`config.mk`:
```
export PLATFORM = asap7
export DESIGN_NAME = biquad8_coeff_loader
export DESIGN_NICKNAME = d
export VERILOG_FILES = /design/src/rtl/biquad8_pkg.sv /design/src/rtl/biquad8_coeff_loader.sv
export SDC_FILE = /design/constraint.sdc
export NUM_CORES = 1
export LEC_CHECK = 0
export BUFFER_PORTS_ARGS = -buffer_cell BUFx2_ASAP7_75t_R
export CORE_ASPECT_RATIO = 1.2
export CORE_MARGIN = 1
export CORE_UTILIZATION = 45
export CORNER = BC
export CTS_CLUSTER_SIZE = 10
export DETAILED_ROUTE_END_ITERATION = 12
export GPL_TIMING_DRIVEN = 0
export PLACE_DENSITY = 0.74
export SLEW_MARGIN = 5
export SYNTH_ARGS = -nofsm -noshare
export SYNTH_HDL_FRONTEND = slang
export SYNTH_SLANG_ARGS = --single-unit
```
`constraint.sdc`:
```
# times in ps, capacitances in fF
create_clock -name clk -period 360 [get_ports clk]
set_clock_uncertainty 10 [all_clocks]
set_input_delay 72 -clock clk [delete_from_list [all_inputs] [get_ports clk]]
set_output_delay 72 -clock clk [all_outputs]
set_load 0.5 [all_outputs]
```
`src/rtl/biquad8_pkg.sv`:
```
// ============================================================================
// Module      : biquad8_pkg
// Description : Shared constants and state encoding for the biquad8
//               coefficient loader.
// Revision    : 1.0 - initial release
// ============================================================================
`default_nettype none

package biquad8_pkg;

    localparam int COEFF_BITS         = 18;  // DSP B-port width, signed Q4.14
    localparam int COEFF_FRAC_BITS    = 14;
    localparam int NCOEFF_INCREMENTAL = 2;   // a, b of 1 + a*z^-1 + b*z^-2

    localparam int STATE_W = 2;
    localparam logic [STATE_W-1:0] ST_IDLE   = 2'd0;
    localparam logic [STATE_W-1:0] ST_LOAD   = 2'd1;
    localparam logic [STATE_W-1:0] ST_UPDATE = 2'd2;
    localparam logic [STATE_W-1:0] ST_FIN    = 2'd3;

    // A one-entry burst still needs a 1-bit counter.
    function automatic int cnt_width(input int n);
        return (n > 1) ? $clog2(n) : 1;
    endfunction

endpackage

`default_nettype wire

```
`src/rtl/biquad8_coeff_loader.sv`:
```
// ============================================================================
// Module      : biquad8_coeff_loader
// Description : Shadow coefficient bank plus burst sequencer driving the
//               biquad8 incremental cascade (write burst, then update strobe).
//               Optional readback of the active bank: BIQUAD_COEFF_READBACK_EN.
// Revision    : 1.0 - initial release
// ============================================================================
`default_nettype none

module biquad8_coeff_loader
    import biquad8_pkg::*;
#(
    parameter int NCOEFF    = NCOEFF_INCREMENTAL,
    parameter int NBITS     = COEFF_BITS,
    parameter int ADDR_BITS = 1
) (
    input  logic                 clk,
    input  logic                 rst,
    input  logic                 wr_en_i,
    input  logic [ADDR_BITS-1:0] wr_addr_i,
    input  logic [NBITS-1:0]     wr_dat_i,
    input  logic                 commit_i,
    output logic                 busy_o,
    output logic                 done_o,
    output logic                 coeff_wr_o,
    output logic                 coeff_update_o,
    output logic [NBITS-1:0]     coeff_dat_o
`ifdef BIQUAD_COEFF_READBACK_EN
    ,
    input  logic [ADDR_BITS-1:0] rd_addr_i,
    output logic [NBITS-1:0]     rd_dat_o
`endif
);

    localparam int                CNT_W    = cnt_width(NCOEFF);
    localparam logic [CNT_W-1:0]  CNT_LAST = CNT_W'(NCOEFF - 1);

    logic [NBITS-1:0]   r_shadow [NCOEFF];
    logic [NBITS-1:0]   r_snap   [NCOEFF];
    logic [NBITS-1:0]   w_shadow_wt [NCOEFF];

    logic [STATE_W-1:0] r_state;
    logic [STATE_W-1:0] w_state_nxt;
    logic [CNT_W-1:0]   r_cnt;
    logic [CNT_W-1:0]   w_cnt_nxt;
    logic               r_pending;
    logic               w_start;
    logic [NBITS-1:0]   w_dat_nxt;

    // Write-through view: a write in the commit cycle lands in the snapshot.
    // Out-of-range addresses match no index and are dropped.
    for (genvar i = 0; i < NCOEFF; i++) begin : g_shadow
        assign w_shadow_wt[i] = (wr_en_i && (wr_addr_i == ADDR_BITS'(i)))
                                ? wr_dat_i : r_shadow[i];
    end

    always_comb begin
        w_state_nxt = r_state;
        w_cnt_nxt   = r_cnt;
        w_start     = 1'b0;
        case (r_state)
            ST_IDLE: begin
                if (commit_i || r_pending) begin
                    w_start     = 1'b1;
                    w_state_nxt = ST_LOAD;
                    w_cnt_nxt   = '0;
                end
            end
            ST_LOAD: begin
                if (r_cnt == CNT_LAST) begin
                    w_state_nxt = ST_UPDATE;
                end else begin
                    w_cnt_nxt = r_cnt + CNT_W'(1);
                end
            end
            ST_UPDATE: w_state_nxt = ST_FIN;
            ST_FIN: begin
                // Pending burst restarts straight from FIN with no idle gap.
                if (r_pending) begin
                    w_start     = 1'b1;
                    w_state_nxt = ST_LOAD;
                    w_cnt_nxt   = '0;
                end else begin
                    w_state_nxt = ST_IDLE;
                end
            end
            default: w_state_nxt = ST_IDLE;
        endcase
    end

    always_comb begin
        w_dat_nxt = coeff_dat_o;
        if (w_start) begin
            w_dat_nxt = w_shadow_wt[0];
        end else if (r_state == ST_LOAD && r_cnt != CNT_LAST) begin
            w_dat_nxt = r_snap[w_cnt_nxt];
        end
    end

    always_ff @(posedge clk or posedge rst) begin
        if (rst) begin
            for (int i = 0; i < NCOEFF; i++) begin
                r_shadow[i] <= '0;
                r_snap[i]   <= '0;
            end
            r_state        <= ST_IDLE;
            r_cnt          <= '0;
            r_pending      <= 1'b0;
            busy_o         <= 1'b0;
            done_o         <= 1'b0;
            coeff_wr_o     <= 1'b0;
            coeff_update_o <= 1'b0;
            coeff_dat_o    <= '0;
        end else begin
            for (int i = 0; i < NCOEFF; i++) begin
                r_shadow[i] <= w_shadow_wt[i];
                if (w_start) begin
                    r_snap[i] <= w_shadow_wt[i];
                end
            end
            r_state   <= w_state_nxt;
            r_cnt     <= w_cnt_nxt;
            // One-deep pending: extra commits merge; a starting burst absorbs
            // any commit arriving in its own start cycle.
            r_pending <= w_start ? 1'b0
                                 : (r_pending | (commit_i && r_state != ST_IDLE));
            busy_o         <= (w_state_nxt != ST_IDLE);
            done_o         <= (w_state_nxt == ST_FIN);
            coeff_wr_o     <= (w_state_nxt == ST_LOAD);
            coeff_update_o <= (w_state_nxt == ST_UPDATE);
            coeff_dat_o    <= w_dat_nxt;
        end
    end

`ifdef BIQUAD_COEFF_READBACK_EN
    // Active bank mirrors what the DSPs latched on the update strobe.
    logic [NBITS-1:0] r_active [NCOEFF];
    logic [NBITS-1:0] w_rd_val;

    always_comb begin
        w_rd_val = '0;
        for (int i = 0; i < NCOEFF; i++) begin
            if (rd_addr_i == ADDR_BITS'(i)) begin
                w_rd_val = r_active[i];
            end
        end
    end

    always_ff @(posedge clk or posedge rst) begin
        if (rst) begin
            for (int i = 0; i < NCOEFF; i++) begin
                r_active[i] <= '0;
            end
            rd_dat_o <= '0;
        end else begin
            if (r_state == ST_UPDATE) begin
                for (int i = 0; i < NCOEFF; i++) begin
                    r_active[i] <= r_snap[i];
                end
            end
            rd_dat_o <= w_rd_val;
        end
    end
`endif

endmodule

`default_nettype wire

```
==> flow_summary.ini, run 1 <==
[run_status]
status = finished, final reports clean

[yosys]
synthTopCellsByArea = DFFASRHQNx1 59%, AO21x1 7.0%, INVx1 6.8%
ys_seq_area_share_pct = 59.2
yosys.area.top_type = DFFASRHQNx1
synth_area_per_cell_sq_um = 0.153
syn_inst = 335
synth_commonest_cells = 80 x DFFASRHQNx1, 80 x INVx1, 41 x AO21x1
ys_async_sr_fraction_pct = 100
synth_cell_types = 20
yosys_warnings = 1
ys.flop_type = DFFASRHQNx1
synth-seq-cells = 80
synth_top_area_share_pct = 59.2
syn-cell-area_sq_um = 51.2

[global_routing]
overflow = 0
grt_pass1_vias = 3225
track_usage_pct = 7.67
grt_pass1_wl_mm = 1.57
grt_max_degree = 31

[floorplan]
coreArea_sq_um = 110
boundaryPins = 45
fp.dieW_um = 11.7
die_h_um = 13.7
num_rows = 42
start_util_pct = 46.7
floorplan.die_area_sq_um = 161

[clock_tree]
tritoncts = done
ctsHoldBuffers = 0
clk_path_buf_depth = 2
cts-resized-gates = 0
cts_root_buffer = BUFx4
post-cts-setup-buffer-count = 0
cts_sinks = 80
clkSlewWorstSetupHoldPaths_ps = 16
clk_latency_ps = 46
cts_buffers = 9
cts.htree.levels = 3

[drt]
drtIter0Drc = 121
viasPerCell = 6.03
dr_total_vias = 3371
totalWireLength_um = 948
drc = 0
postRouteAntennaNets = 0
routedWlPerCell_um = 1.70
first_pass_iters = 4

[worst_setup_path]
r2r_start = r_state[0]$_DFF_PP0_
path_cells = NAND2x1 > AO21x1 > NAND2x1 > BUFx2 > AO222x2
path_class = flip-flop to flip-flop
path_common_cell = NAND2x1
cp_max_fo = 10
worstSetupStartpointType = flip-flop
r2r-end = coeff_dat_o[4]$_DFFE_PP0P_
regToRegSetupSlack_ps = 157
crit_path_end_kind = flip-flop
max_stage_delay_ps = 58
crit_arrival_ps = 226
crit_buf_inv = 1
cp_top_family = flip-flops
required_ps = 383
crit_slowest_cell = DFFASRHQNx1
reg2regPathDepth = 5

[timing]
setup_tns_ps = 0
fmax_mhz = 4930
setup_viol = 0
maxSlewHeadroom_pct = 71.8
hold_viol = 0
timing.hold.ws_ps = 29.7
maxSlewViolCount = 0
fin_crit_sh_pct = 56.3
period_minus_slack_ps = 203
tightest_slew_ps = 90.3
rsz0062_at_grt = false
setup_ws_ps = 157

[place]
dp_cells = 544
gp_congestion = 0.556
port_buffers = 44
dp_hpwl_um = 695
pre_cts_ws_ps = 124

[power_and_ir_drop]
p_leak_nw = 26.3
pwr_density_cell_nw_per_um2 = 20400
ir_drop_mv = 6.81

[flow_run]
drv_cap = 0

[hold_path]
hold_path_class = input pin to asynchronous set/reset pin

[cells_and_area]
antenna_cells = 0
final_cells = 559
nNetsFinal = 494
layout-drive-gt1-share_pct = 23.8
area_delta_synth_final_pct = 22.1
==> sequential cells by signal (all words and copies together), names as in the netlist <==
signal,flops
r_snap,18
coeff_update_o,1
coeff_wr_o,1
r_pending,1
coeff_dat_o,18
r_shadow,36
r_state,2
r_cnt,1
busy_o,1
done_o,1
==> how the worst max path moves through the flow <==
stage / startpoint / to / slack (ps) / cells past startpoint
after floorplan: rst / busy_o$_DFF_PP0_ / 133 / 1
after global placement: rst / r_shadow[30]$_DFF_PP0_ / 86 / 2
after detailed placement: wr_en_i / r_snap[3]$_DFFE_PP0P_ / 124 / 7
after CTS: r_state[0]$_DFF_PP0_ / coeff_dat_o[2]$_DFFE_PP0P_ / 158 / 5
after global routing: r_state[0]$_DFF_PP0_ / coeff_dat_o[0]$_DFFE_PP0P_ / 150 / 5
final: r_state[0]$_DFF_PP0_ / coeff_dat_o[4]$_DFFE_PP0P_ / 157 / 5
==> layer usage <==
layer / routed length, um / GRT usage [%] / vias up
M1: - / - / 1267
M2: 333 / 17.5 / 1859
M3: 473 / 14.9 / 206
M4: 95 / 1.83 / 39
M5: 44 / 3.67 / 0
M6: 0 / 0 / 0
M7: 0 / 0 / -
==> where the power goes <==
group | internal, mW | switching [mW]
sequential | 0.466 | 0.0480
combinational | 0.276 | 0.282
clock | 0.0985 | 0.103
==> worst register-to-register path: stages (launching register included) <==
cell,delay [ps]
DFFASRHQNx1,58
NAND2x1,15
AO21x1,22
NAND2x1,26
BUFx2,33
AO222x2,28
==> cells by family after synthesis <==
family | Yosys count | share of synthesized area [%]
buf+inv | 106 | 11.0
other cells | 1 | 0.0854
simple gates | 70 | 12.2
flops | 80 | 59.2
compound gates | 78 | 17.5
==> final cells by class <==
cell class	count	area, sq um
Fill cell	600	47.0
Sequential cell	80	30.3
Multi-Input combinational cell	148	15.2
Timing Repair Buffer	46	3.85
Inverter	83	3.69
Tie cell	80	3.50
Tap cell	84	2.45
Buffer	23	1.95
Clock buffer	15	1.56
==> metrics by stage <==
step / util, % / area [sq um] / power (mW)
after floorplan: - / 54.7 / 0.967
after global placement: 55.1 / 60.3 / 1.08
after detailed placement: 55.7 / 61.0 / 1.08
after CTS: 57.1 / 62.6 / 1.28
after global routing: 57.1 / 62.6 / 1.32
final: 57.1 / 62.6 / 1.27
==> cell usage in the layout (no fill, tap or decap) <==
cell type,n
DFFASRHQNx1,80
TIEHIx1,80
INVx1,79
BUFx2,66
AO21x1,41
AND3x1,39
AO222x2,18
NOR2x1,18
AOI21x1,18
BUFx4,9
NAND2x1,5
INVx2,4
BUFx6f,3
NAND2x2,2
AND2x2,2
OR2x2,2
BUFx8,2
BUFx16f,2
AND3x2,1
AO221x1,1
OR3x1,1
BUFx4f,1
BUFx3,1
No activity file was read; power rests on OpenSTA's default activity.
==> run 2, diff against run 1 <==
--- a/config.mk
+++ b/config.mk
@@ -13,7 +13,7 @@
 export CTS_CLUSTER_SIZE = 10
 export DETAILED_ROUTE_END_ITERATION = 12
 export GPL_TIMING_DRIVEN = 0
-export PLACE_DENSITY = 0.74
+export PLACE_DENSITY = 0.76
 export SLEW_MARGIN = 5
 export SYNTH_ARGS = -nofsm -noshare
 export SYNTH_HDL_FRONTEND = slang
==> constraint.sdc (replaced) <==
# times in ps, capacitances in fF
create_clock -name clk -period 180 [get_ports clk]
set_clock_uncertainty 10 [all_clocks]
set_input_delay 36 -clock clk [delete_from_list [all_inputs] [get_ports clk]]
set_output_delay 36 -clock clk [all_outputs]
set_load 0.5 [all_outputs]
==> run 2 against run 1 <==
The run now ends with setup timing unresolved. Register-to-register slack worse by 160 ps. Combinational power is 140% higher. Sequential power is 100% higher. Worst setup slack worse by 160 ps. Sequential share of layout area is 0.85 points lower. Hold slack worse by 27 ps. Routed wire length is 4.6% higher. First-iteration DRC count is 45% lower. Design area is 1.8% higher. Via count is 2.5% higher. Sequential cell count stayed put. Critical path type unchanged.
==> flow_summary.ini, run 2 (synthesis results as in run 1) <==
[run_status]
status = finished with violations
violations = setup timing

[drt]
drc = 0
first_pass_iters = 3
postRouteAntennaNets = 0
viasPerCell = 6.09
routedWlPerCell_um = 1.75
totalWireLength_um = 992
dr_total_vias = 3454
drtIter0Drc = 67

[worst_setup_path]
crit_path_end_kind = flip-flop
crit_slowest_cell = DFFASRHQNx1
crit_arrival_ps = 217
cp_max_fo = 6
worstSetupStartpointType = flip-flop
r2r_start = r_state[1]$_DFF_PP0_
regToRegSetupSlack_ps = -5
required_ps = 212
r2r-end = coeff_dat_o[2]$_DFFE_PP0P_
path_cells = BUFx6f > INVx4 > AO21x1 > AO221x1 > BUFx6f > BUFx6f > AO222x2
max_stage_delay_ps = 44
cp_top_family = compound AO/OA/AOI/OAI gates
path_class = flip-flop to flip-flop
reg2regPathDepth = 7
crit_buf_inv = 4
path_common_cell = BUFx6f

[cells_and_area]
antenna_cells = 0
nNetsFinal = 503
layout-drive-gt1-share_pct = 25.9
final_cell_mix = 80 x DFFASRHQNx1, 80 x TIEHIx1, 78 x INVx1, 57 x BUFx2, 40 x AO21x1
top_register = r_shadow
fillers = 595
top_regs = r_shadow x36, coeff_dat_o x18, r_snap x18
largest_reg_flops = 36
utilization_pct = 58.1
area_delta_synth_final_pct = 24.3
final_cells = 567

[place]
dp_hpwl_um = 682
gp_congestion = 0.563
dp_cells = 542
port_buffers = 44

[timing]
maxSlewViolCount = 0
period_minus_slack_ps = 185
rsz0062_at_grt = true
hold_viol = 0
fin_crit_sh_pct = 103
setup_tns_ps = -102
setup_viol = 35
maxSlewHeadroom_pct = 14.0
fmax_mhz = 5410
tightest_slew_ps = 275
setup_ws_ps = -4.75

[floorplan]
die_h_um = 13.7
num_rows = 42
fp.dieW_um = 11.7
start_util_pct = 46.7
floorplan.die_area_sq_um = 161
boundaryPins = 45
coreArea_sq_um = 110

[power_and_ir_drop]
ir_drop_mv = 14.6
power_frac_seq_pct = 37.9
p_sw_mw = 0.926
total_power_mw = 2.72
power.share.clock_pct = 13.2
p_leak_nw = 27.7
p_int_mw = 1.79
switching_share_pct = 34.1
pwr_density_cell_nw_per_um2 = 42700
combPwrFrac_pct = 48.9

[flow_run]
drv_cap = 0

[hold_path]
hold_depth = 3
hold_path_class = input pin to flip-flop
holdCritStartpoint = wr_dat_i[12]
worstHoldEndpoint = r_shadow[30]$_DFF_PP0_

[clock_tree]
tritoncts = done
cts_buffers = 9
clkSlewWorstSetupHoldPaths_ps = 19
clk_latency_ps = 46
cts_sinks = 80
cts_root_buffer = BUFx4
cts.htree.levels = 3
clk_path_buf_depth = 2

[global_routing]
grt_pass1_wl_mm = 1.62
grt_max_degree = 81
grt_pass1_vias = 3376
overflow = 0
track_usage_pct = 7.88
[run 2: routing by layer]
metal  GRT usage (%)  up-vias  wire, um
M3              15.9      211       510
M6                 0        0         0
M4              2.24       37        93
M2              17.5     1922       344
M7                 0        -         0
M5              3.12        0        44
M1                 -     1284         -
[run 2: final cells by class]
cell class / count / area, sq um / area share, %
flip-flops and latches: 80 / 30.3 / 47.6
multi-input cells: 148 / 15.5 / 24.3
repair buffers: 55 / 4.34 / 6.82
inverters: 83 / 3.73 / 5.86
tie cells: 80 / 3.50 / 5.49
plain buffers: 23 / 2.58 / 4.05
well taps: 84 / 2.45 / 3.85
clock buffers: 13 / 1.21 / 1.90
clock inverters: 1 / 0.0729 / 0.114
[run 2: worst max path at each step]
stage                    startpoint                          end  slack, ps  cells past startpoint
3_5_place_dp                wr_en_i        r_snap[3]$_DFFE_PP0P_        -20                      7
4_1_cts        r_state[0]$_DFF_PP0_   coeff_dat_o[2]$_DFFE_PP0P_         -3                      6
6_report       r_state[1]$_DFF_PP0_   coeff_dat_o[2]$_DFFE_PP0P_         -5                      7
3_3_place_gp                wr_en_i        r_snap[3]$_DFFE_PP0P_        -18                      7
2_1_floorplan  r_state[0]$_DFF_PP0_   coeff_dat_o[0]$_DFFE_PP0P_        0.8                      6
5_1_grt        r_state[1]$_DFF_PP0_  coeff_dat_o[15]$_DFFE_PP0P_         -9                      7
[run 2: per-stage QoR]
stage                     hold slack [ps]  setup WS, ps  cell area (sq um)
after detailed placement             37.5         -20.0               60.4
after CTS                            2.51         -3.19               62.9
final                                2.42         -4.75               63.7
after floorplan                      36.2         0.772               54.7
after global placement               37.3         -18.2               60.4
after global routing                 1.85         -9.02               63.7
[run 2: worst min-delay path, delay by kind of cell]
| family | cells | cell delay [ps] |
|---|---|---|
| AOI/OAI and AO/OA | 1 | 14 |
| buffers and inverters | 1 | 12 |
| and+or+nand+nor | 1 | 12 |
[run 2: repair_timing]
| action | in CTS | in global routing |
|---|---|---|
| hold buffers | 0 | 0 |
| gates cloned | 1 | 0 |
| pin swaps | 20 | 5 |
| setup buffers | 5 | 5 |
| hold endpoints to repair | 0 | 0 |
| gates resized for setup | 24 | 9 |
| setup endpoints to repair | 33 | 36 |
[run 2: power by group through the flow]
stage	Clock, mW	Combinational (mW)	Sequential, mW
2_1_floorplan	0	0.897	1.03
3_3_place_gp	0	1.10	1.05
3_5_place_dp	0	1.12	1.05
4_1_cts	0.361	1.27	1.03
5_1_grt	0.381	1.39	1.04
6_report	0.359	1.33	1.03
==> run 3, diff against run 2 <==
--- a/config.mk
+++ b/config.mk
@@ -5,14 +5,14 @@
 export SDC_FILE = /design/constraint.sdc
 export NUM_CORES = 1
 export LEC_CHECK = 0
-export BUFFER_PORTS_ARGS = -buffer_cell BUFx2_ASAP7_75t_R
+export ABC_AREA = 0
+export BUFFER_PORTS_ARGS = -buffer_cell BUFx4_ASAP7_75t_R
 export CORE_ASPECT_RATIO = 1.2
 export CORE_MARGIN = 1
 export CORE_UTILIZATION = 45
 export CORNER = BC
 export CTS_CLUSTER_SIZE = 10
 export DETAILED_ROUTE_END_ITERATION = 12
-export GPL_TIMING_DRIVEN = 0
 export PLACE_DENSITY = 0.76
 export SLEW_MARGIN = 5
 export SYNTH_ARGS = -nofsm -noshare
==> run 3 against run 2 <==
Power up 3.8%. Design area up 2.7%. Largest power group unchanged. Critical path depth down 1. Worst setup slack better by 3.5 ps. The run still ends with setup timing unresolved. Routed wire length up 0.60%. Largest cell class unchanged. Hold slack better by 0.99 ps. Count of clock-buffer cells in the layout up 2. Critical path type unchanged.
==> flow_summary.ini, run 3 (synthesis results as in run 1) <==
[worst_setup_path]
max_stage_delay_ps = 47
required_ps = 212
crit_slowest_cell = DFFASRHQNx1
crit_arrival_ps = 214
worstSetupStartpointType = flip-flop
path_class = flip-flop to flip-flop
cp_max_fo = 10
path_cells = BUFx6f > INVx4 > AO21x1 > AO221x2 > BUFx6f > AO222x2
path_common_cell = BUFx6f
crit_path_end_kind = flip-flop

[floorplan]
fp.dieW_um = 11.7
coreArea_sq_um = 110
die_h_um = 13.7
boundaryPins = 45
floorplan.die_area_sq_um = 161
start_util_pct = 46.7
num_rows = 42

[timing]
maxSlewViolCount = 0
tightest_slew_ps = 60.3
fmax_mhz = 5520
setup_ws_ps = -1.27
timing.hold.ws_ps = 3.41
setup_tns_ps = -3.41
setup_viol = 4
hold_viol = 0
fin_crit_sh_pct = 101
rsz0062_at_grt = true
maxSlewHeadroom_pct = 81.2
period_minus_slack_ps = 181

[cells_and_area]
final_cell_mix = 80 x DFFASRHQNx1, 80 x TIEHIx1, 79 x INVx1, 53 x BUFx4, 40 x AO21x1
antenna_cells = 0
utilization_pct = 59.7
fin_area_sq_um = 65.4
nNetsFinal = 502
top_register = r_shadow
layout-drive-gt1-share_pct = 25.8
fillers = 551
area_delta_synth_final_pct = 27.7
top_regs = r_shadow x36, coeff_dat_o x18, r_snap x18
largest_reg_flops = 36

[clock_tree]
cts.htree.levels = 3
cts_buffers = 9
cts_sinks = 80
clkSlewWorstSetupHoldPaths_ps = 17
tritoncts = done
clk_path_buf_depth = 2
clk_latency_ps = 47
cts_root_buffer = BUFx4

[flow_run]
drv_cap = 0

[drt]
dr_total_vias = 3517
first_pass_iters = 4
dr.max_layer_used = M5
viasPerCell = 6.19
routedWlPerCell_um = 1.76
totalWireLength_um = 998
postRouteAntennaNets = 0
wl_m2_um = 331
dr_wl_m4_um = 91
drc = 0
wl_m3_um = 537
drtIter0Drc = 104

[run_status]
violations = setup timing
status = finished with violations

[global_routing]
overflow = 0
grt_pass1_wl_mm = 1.63
track_usage_pct = 7.96
grt_max_degree = 23
grt_pass1_vias = 3283

[hold_path]
hold_path_class = input pin to asynchronous set/reset pin

[place]
gp_congestion = 0.535
dp_hpwl_um = 709
placed_area_sq_um = 62.2
port_buffers = 44

[power_and_ir_drop]
total_power_mw = 2.82
ir_drop_mv = 15.6
pwr_density_cell_nw_per_um2 = 43100
p_leak_nw = 29.2
-- run 3: worst paths after layout --
kind / start / cells after the start / slack [ps] / endpoint
setup / recovery: r_state[1]$_DFF_PP0_ / 6 / -1 / coeff_dat_o[16]$_DFFE_PP0P_
hold / removal: rst / 3 / 3 / done_o$_DFF_PP0_
setup reg to reg: r_state[1]$_DFF_PP0_ / 6 / -1 / coeff_dat_o[16]$_DFFE_PP0P_
hold reg to reg: r_shadow[17]$_DFF_PP0_ / 2 / 38 / r_snap[17]$_DFFE_PP0P_
max in group asynchronous: rst / 4 / 103 / r_shadow[4]$_DFF_PP0_
min in group clk: wr_dat_i[15] / 3 / 8 / r_shadow[33]$_DFF_PP0_
-- run 3: metrics by stage --
stage / setup WS [ps] / cells
floorplan: 0.772 / 414
global placement: 4.38 / 540
detailed placement: 2.19 / 540
CTS: -0.682 / 567
global route: -3.35 / 568
finish: -1.27 / 568
-- run 3: worst max-delay path: cells and delay by family, from the launching register on --
family,cells,cell delay (ps)
compound gates,3,76
flops,1,47
buf+inv,3,40
-- run 3: cell type report --
cell class,count,area (sq um),area share [%]
Tap cell,84,2.45,3.74
Inverter,83,3.72,5.68
Sequential cell,80,30.3,46.4
Timing Repair Buffer,77,8.24,12.6
Clock inverter,1,0.0875,0.134
Multi-Input combinational cell,148,15.3,23.4
Clock buffer,15,1.78,2.72
Tie cell,80,3.50,5.35
-- run 3: layer usage --
metal,track usage (%),up-vias
M1,-,1284
M2,16.7,1940
M3,16.9,250
M4,1.61,43
M5,3.67,0
M6,0,0
M7,0,-
-- run 3: what timing repair did --
action / in CTS / in global routing
cloned: 1 / 0
pin swaps: 1 / 4
endpoints found under the setup margin: 18 / 31
setup buffers: 9 / 1
hold buffers: 1 / 0
endpoints found under the hold margin: 12 / 0
gates resized for setup: 3 / 6
-- run 3: where the power goes --
group / internal [mW] / switching [mW] / leakage, nW
clock network: 0.243 / 0.219 / 1.49
registers: 0.933 / 0.0875 / 9.53
logic: 0.728 / 0.610 / 18.2
total: 1.90 / 0.916 / 29.2
